[src/rtl/uart_rx_cfg.sv]
// Purpose: oversampling UART receiver with configurable data width, parity and stop bits.
// Latency: valid_rx follows the final stop-bit vote by one clk, about 2 clk of sync plus mid-stop.
// Backpressure: none; valid_rx is a one-clk strobe and the consumer must take rx_data then.
module uart_rx_cfg #(
    parameter int CLK_FREQ    = 50_000_000,
    parameter int BAUD_RATE   = 115200,
    parameter int OVERSAMPLE  = 16,
    parameter int DATA_BITS   = 8,
    parameter int PARITY_MODE = 0,
    parameter int STOP_BITS   = 1
) (
    input  logic                 clk,
    input  logic                 reset,
    input  logic                 RxD,
    output logic [DATA_BITS-1:0] rx_data,
    output logic                 valid_rx,
    output logic                 parity_err,
    output logic                 frame_err,
    output logic                 break_det,
    output logic                 busy
);

    localparam int DIV_RAW    = CLK_FREQ / (BAUD_RATE * OVERSAMPLE);
    localparam int SAMPLE_DIV = (DIV_RAW < 1) ? 1 : DIV_RAW;
    localparam int TW         = (SAMPLE_DIV > 1) ? $clog2(SAMPLE_DIV) : 1;
    localparam int OW         = $clog2(OVERSAMPLE);
    localparam int M          = OVERSAMPLE / 2;

    localparam logic [TW-1:0] TICK_LAST = TW'(SAMPLE_DIV - 1);
    localparam logic [OW-1:0] OS_LAST   = OW'(OVERSAMPLE - 1);
    localparam logic [OW-1:0] OS_S0     = OW'(M - 1);
    localparam logic [OW-1:0] OS_S1     = OW'(M);
    localparam logic [OW-1:0] OS_VOTE   = OW'(M + 1);
    localparam logic [3:0]    DATA_LAST = 4'(DATA_BITS - 1);
    localparam logic [3:0]    STOP_LAST = 4'(STOP_BITS - 1);

    typedef enum logic [2:0] {
        IDLE,
        START,
        DATA,
        PARITY,
        STOP,
        WAIT_HIGH
    } state_t;

    state_t               state, state_nxt;
    logic                 rx_meta, rxs;
    logic [TW-1:0]        tick_cnt;
    logic                 tick;
    logic [OW-1:0]        os_cnt, os_nxt;
    logic [3:0]           bit_cnt, bit_nxt;
    logic                 s0, s1;
    logic                 vote, vote_tick;
    logic [DATA_BITS-1:0] shift, shift_nxt;
    logic                 perr, perr_nxt;
    logic                 ferr, ferr_nxt;
    logic                 allz, allz_nxt;
    logic                 done_nxt;
    logic                 par_exp;

    // Two-flop synchroniser; idles high so reset does not look like a start bit.
    always_ff @(posedge clk or posedge reset) begin
        if (reset) begin
            rx_meta <= 1'b1;
            rxs     <= 1'b1;
        end else begin
            rx_meta <= RxD;
            rxs     <= rx_meta;
        end
    end

    // Free-running oversample tick divider.
    always_ff @(posedge clk or posedge reset) begin
        if (reset) begin
            tick_cnt <= '0;
        end else if (tick) begin
            tick_cnt <= '0;
        end else begin
            tick_cnt <= tick_cnt + TW'(1);
        end
    end

    assign tick = (tick_cnt == TICK_LAST);

    // Capture the two early samples around mid-bit for the majority vote.
    always_ff @(posedge clk or posedge reset) begin
        if (reset) begin
            s0 <= 1'b0;
            s1 <= 1'b0;
        end else if (tick && state != IDLE) begin
            if (os_cnt == OS_S0) s0 <= rxs;
            if (os_cnt == OS_S1) s1 <= rxs;
        end
    end

    assign vote      = (s0 & s1) | (s0 & rxs) | (s1 & rxs);
    assign vote_tick = tick && (os_cnt == OS_VOTE);
    assign par_exp   = (PARITY_MODE == 1) ? ~^shift : ^shift;

    // State, counter and frame-accumulator registers.
    always_ff @(posedge clk or posedge reset) begin
        if (reset) begin
            state   <= IDLE;
            os_cnt  <= '0;
            bit_cnt <= '0;
            shift   <= '0;
            perr    <= 1'b0;
            ferr    <= 1'b0;
            allz    <= 1'b1;
        end else begin
            state   <= state_nxt;
            os_cnt  <= os_nxt;
            bit_cnt <= bit_nxt;
            shift   <= shift_nxt;
            perr    <= perr_nxt;
            ferr    <= ferr_nxt;
            allz    <= allz_nxt;
        end
    end

    // Next-state logic: everything advances only on oversample ticks.
    always_comb begin
        state_nxt = state;
        os_nxt    = os_cnt;
        bit_nxt   = bit_cnt;
        shift_nxt = shift;
        perr_nxt  = perr;
        ferr_nxt  = ferr;
        allz_nxt  = allz;
        done_nxt  = 1'b0;

        if (tick) begin
            if (state != IDLE && state != WAIT_HIGH) begin
                os_nxt = (os_cnt == OS_LAST) ? '0 : os_cnt + OW'(1);
            end

            case (state)
                IDLE: begin
                    os_nxt   = '0;
                    bit_nxt  = '0;
                    perr_nxt = 1'b0;
                    ferr_nxt = 1'b0;
                    allz_nxt = 1'b1;
                    if (!rxs) state_nxt = START;
                end

                START: begin
                    if (vote_tick && vote) begin
                        // Low pulse too short to be a start bit.
                        state_nxt = IDLE;
                        os_nxt    = '0;
                    end else if (os_cnt == OS_LAST) begin
                        state_nxt = DATA;
                        bit_nxt   = '0;
                    end
                end

                DATA: begin
                    if (vote_tick) begin
                        shift_nxt = {vote, shift[DATA_BITS-1:1]};
                        allz_nxt  = allz & ~vote;
                    end
                    if (os_cnt == OS_LAST) begin
                        if (bit_cnt == DATA_LAST) begin
                            state_nxt = (PARITY_MODE != 0) ? PARITY : STOP;
                            bit_nxt   = '0;
                        end else begin
                            bit_nxt = bit_cnt + 4'd1;
                        end
                    end
                end

                PARITY: begin
                    if (vote_tick) begin
                        perr_nxt = vote ^ par_exp;
                        allz_nxt = allz & ~vote;
                    end
                    if (os_cnt == OS_LAST) begin
                        state_nxt = STOP;
                        bit_nxt   = '0;
                    end
                end

                STOP: begin
                    if (vote_tick) begin
                        ferr_nxt = ferr | ~vote;
                        allz_nxt = allz & ~vote;
                        if (bit_cnt == STOP_LAST) begin
                            // End at mid-stop so a back-to-back start edge is caught.
                            done_nxt  = 1'b1;
                            state_nxt = vote ? IDLE : WAIT_HIGH;
                            os_nxt    = '0;
                        end
                    end else if (os_cnt == OS_LAST) begin
                        bit_nxt = bit_cnt + 4'd1;
                    end
                end

                WAIT_HIGH: begin
                    // A held-low line yields one frame; wait for it to recover.
                    os_nxt = '0;
                    if (rxs) state_nxt = IDLE;
                end

                default: begin
                    state_nxt = IDLE;
                    os_nxt    = '0;
                end
            endcase
        end
    end

    // Publish word and flags together with the valid strobe; hold until next frame.
    always_ff @(posedge clk or posedge reset) begin
        if (reset) begin
            rx_data    <= '0;
            valid_rx   <= 1'b0;
            parity_err <= 1'b0;
            frame_err  <= 1'b0;
            break_det  <= 1'b0;
        end else begin
            valid_rx <= done_nxt;
            if (done_nxt) begin
                rx_data    <= shift_nxt;
                parity_err <= (PARITY_MODE != 0) ? perr_nxt : 1'b0;
                frame_err  <= ferr_nxt;
                break_det  <= allz_nxt;
            end
        end
    end

    assign busy = (state != IDLE);

endmodule

[config.mk]
export PLATFORM = ihp-sg13g2
export DESIGN_NAME = uart_rx_cfg
export DESIGN_NICKNAME = d
export VERILOG_FILES = /design/src/rtl/uart_rx_cfg.sv
export SDC_FILE = /design/constraint.sdc
export NUM_CORES = 1
export LEC_CHECK = 0
export BUFFER_PORTS_ARGS = -buffer_cell sg13g2_buf_4
export CAP_MARGIN = 15
export CORE_MARGIN = 24
export CORE_UTILIZATION = 50
export CTS_BUF_LIST = sg13g2_buf_8
export DETAILED_ROUTE_END_ITERATION = 6
export GPL_ROUTABILITY_DRIVEN = 1
export PLACE_DENSITY = 0.76
export SLEW_MARGIN = 40
export SYNTH_ARGS = -nofsm -noshare
export SYNTH_HDL_FRONTEND = slang
export SYNTH_SLANG_ARGS = --single-unit
export TNS_END_PERCENT = 100
[constraint.sdc]
create_clock -name clk -period 1.85 [get_ports clk]
set_input_delay 0.555 -clock clk [delete_from_list [all_inputs] [get_ports clk]]
set_output_delay 0.555 -clock clk [all_outputs]
set_load 0.01 [all_outputs]
==> run_results.csv <==
group,metric,value,unit
synthesis,synthMuxAreaShare,9.84,%
timing,period_needed,1540,ps
drt,drc_errors,0,
cells_and_area,multi_input_area,0.00138,mm^2
synthesis,synth-warning-count,1,
global_route,antenna_violations_before_repair,0,
cts,clk_pin_slew_worst_paths,30,ps
synthesis,ys.flop_type,"sg13g2_dfrbpq_1",
cts,cts-root-to-sink-buffers,2,
placed_design,place.detailed.hpwl,4090,um
synthesis,synth_comb_area_leader,"simple AND/OR/NAND/NOR gates",
cts,cts_inserted_buffers,9,
synthesis,syn_nets,190,
drt,antenna_violating_nets_post_route,0,
die,die-area,0.0173,mm^2
synthesis,synthesis.area_per_instance,18.7,um^2
global_route,grt_start_max_net_pins,9,
cts,insertion_delay,170,ps
timing,timing_limited_maximum_frequency,648,MHz
cells_and_area,finalInstanceArea,0.00399,mm^2
cts,post_cts.resized_instances,0,
critical_path,required_time_at_the_worst_slack_endpoint,1900,ps
synthesis,synth_largest_area_cell,"sg13g2_dfrbpq_1",
cells_and_area,nNetsFinal,221,
drt,post_dr_wirelength_cell,24.2,um
synthesis,synth.yosys.seq_area_share,57.4,%
critical_path,worst_setup_path_start_kind,"flip-flop",
global_route,grt_first_pass_wirelength,8860,um
synthesis,netlist_top_cells_count,"sg13g2_dfrbpq_1, sg13g2_mux2_1, sg13g2_nand2_1",
timing,finalMaxSlewViolations,0,
global_route,grt_usage,4.51,%
cells_and_area,num-fill-cells,341,
synthesis,netlist_area,0.00350,mm^2
cts,cts_root_buf,"sg13g2_buf_8",
drt,postRouteWirelength,5400,um
synthesis,synth_xor_area_share,2.49,%
timing,tightest_slew_margin_relative_to_the_limit,87.6,%
drt,metal4_wirelength,207,um
synthesis,synth_seq_cells,41,
timing,finalClockSkew,2.82,ps
critical_path,worst_ep_arrival_time,1590,ps
timing,timing.final.hold_violations,0,
cts,cts_tree,"built",
drt,initialDrtViolationCount,70,
die,floorplan.initialDensity,52.8,%
critical_path,worst-setup-path-type,"flip-flop to flip-flop",
drt,vias,1424,
drt,drt_via_density,6.39,
cells_and_area,layout-area-overhead-vs-synth,14.0,%
cts,cts_sinks,41,
drt,metal3_length,2240,um
drt,drt_pass1_iterations,4,
cts,post-cts-setup-buffer-count,0,
critical_path,critPathMaxFanout,8,
die,die_y,132,um
timing,worst-slew-pin-transition,310,ps
timing,layout_worst_path_cycle_share,83.4,%
status,run_status,"complete, no violations",
die,coreArea,0.00663,mm^2
synthesis,post-synth-top-count-cell,"sg13g2_dfrbpq_1",
cts,holdBufCountCts,0,
power_and_ir_drop,power.density,458,mW/mm^2
cts,ctsHtreeMaxLevel,3,
global_route,globalRoute.totalOverflow,0,
synthesis,synth_compound_area_share,7.93,%
timing,setup-tns-final,0,ps
drt,top_signal_layer_used,"Metal4",
die,rows,21,
placed_design,placed_cell_area,0.00374,mm^2
power_and_ir_drop,worst_ir_drop_vdd,3030,uV
timing,setup_viol,0,
synthesis,post_synth_inst_count,187,
cells_and_area,post_route_cells_drive_above_1_share,11.7,%
cells_and_area,ff_latch_area,0.00201,mm^2
timing,max_fanout_violation_count,0,
job,max-cap-violations,0,
synthesis,post_synth_and_or_nand_nor_area_fraction,19.2,%
synthesis,synthTopCellsByArea,"sg13g2_dfrbpq_1, sg13g2_mux2_1, sg13g2_nand2_1",
die,io-pin-count,16,
cells_and_area,antenna-diode-count,0,
die,die-width,132,um
min_path,worstHoldPathType,"flip-flop to flip-flop",
placed_design,routabilityCongestion,0.478,
global_route,grt_pass1_vias,1422,
timing,rsz_0062_raised_after_global_routing,"false",
die,floorplan.tapcells,0,
power_and_ir_drop,p_leak,188,nW
placed_design,io_buffer_count,14,
drt,metal2Wirelength,2950,um
critical_path,endpoint_kind,"flip-flop",
synthesis,post-synth-top-area-fraction,57.4,%
synthesis,synthDistinctLibCells,26,
## power by group
part | internal [mW] | switching, mW
sequential | 1.19 | 0.00174
combinational | 0.00942 | 0.0201
clock | 0.369 | 0.236
total | 1.57 | 0.258
## critical path, stage by stage, from the launching register on
cell,delay (ps)
sg13g2_dfrbpq_1,240
sg13g2_nand2_2,110
sg13g2_or3_1,240
sg13g2_or2_1,170
sg13g2_nor4_2,90
sg13g2_buf_1,230
sg13g2_mux2_1,220
sg13g2_mux2_1,120
## path summary, 6_finish.rpt
kind	from	endpoint	slack, ps	cells after the start
setup / recovery	tick_cnt[1]	rx_data[6]	310	7
hold / removal	rx_meta	rxs	200	0
setup reg to reg	tick_cnt[1]	rx_data[6]	310	7
hold reg to reg	rx_meta	rxs	200	0
max in group asynchronous	reset	shift[0]	730	4
min in group asynchronous	reset	allz	710	2
## logic make-up after synthesis
| family | after synthesis |
|---|---|
| AO/OA/AOI/OAI | 29 |
| multiplexers | 19 |
| buffers and inverters | 16 |
| XOR/XNOR | 6 |
| flip-flops | 41 |
| AND/OR/NAND/NOR | 75 |
| other | 1 |
## through the flow
stage	setup WS (ps)	hold WS, ps	power, mW	std cells	utilization, %
global placement	353	189	1.23	207	56.5
CTS	301	202	1.84	223	60.2
global route	186	210	1.88	223	60.2
floorplan	373	184	1.22	187	-
detailed placement	324	194	1.23	207	56.5
finish	307	200	1.83	223	60.2
## final cells by class
type                       count  share of cell area [%]
tie                            1                   0.182
clock inverter                 7                   0.954
inverter                      10                    1.36
multi-input combinational    129                    34.6
clock buffer                   9                    5.32
sequential                    41                    50.3
timing repair buffer          26                    7.31
## routing by layer
| layer | vias to the layer above | track usage [%] |
|---|---|---|
| Metal5 | - | 0 |
| Metal4 | 0 | 0 |
| Metal3 | 38 | 6.55 |
| Metal2 | 638 | 12.1 |
| Metal1 | 748 | - |
## registers in the layout (all words and copies together) (netlist names), 3 cells and up
name      flops
os_cnt        4
state         3
rx_data       8
bit_cnt       4
shift         8
tick_cnt      5
## placed cells by master (no fill, tap or decap)
cell / n
sg13g2_a21o_1: 4
sg13g2_a21oi_1: 13
sg13g2_and4_1: 1
sg13g2_buf_1: 11
sg13g2_buf_2: 1
sg13g2_buf_4: 14
sg13g2_buf_8: 9
sg13g2_dfrbpq_1: 41
sg13g2_inv_1: 17
sg13g2_mux2_1: 19
sg13g2_nand2_1: 18
sg13g2_nand2_2: 1
sg13g2_nand2b_1: 8
sg13g2_nand3_1: 3
sg13g2_nand3b_1: 1
sg13g2_nand4_1: 2
sg13g2_nor2_1: 16
sg13g2_nor2b_1: 4
sg13g2_nor3_1: 8
sg13g2_nor4_1: 7
sg13g2_nor4_2: 1
sg13g2_o21ai_1: 12
sg13g2_or2_1: 2
sg13g2_or3_1: 2
sg13g2_or4_1: 1
sg13g2_tielo: 1
sg13g2_xnor2_1: 4
sg13g2_xor2_1: 2
(Power assumes the default switching activity.)
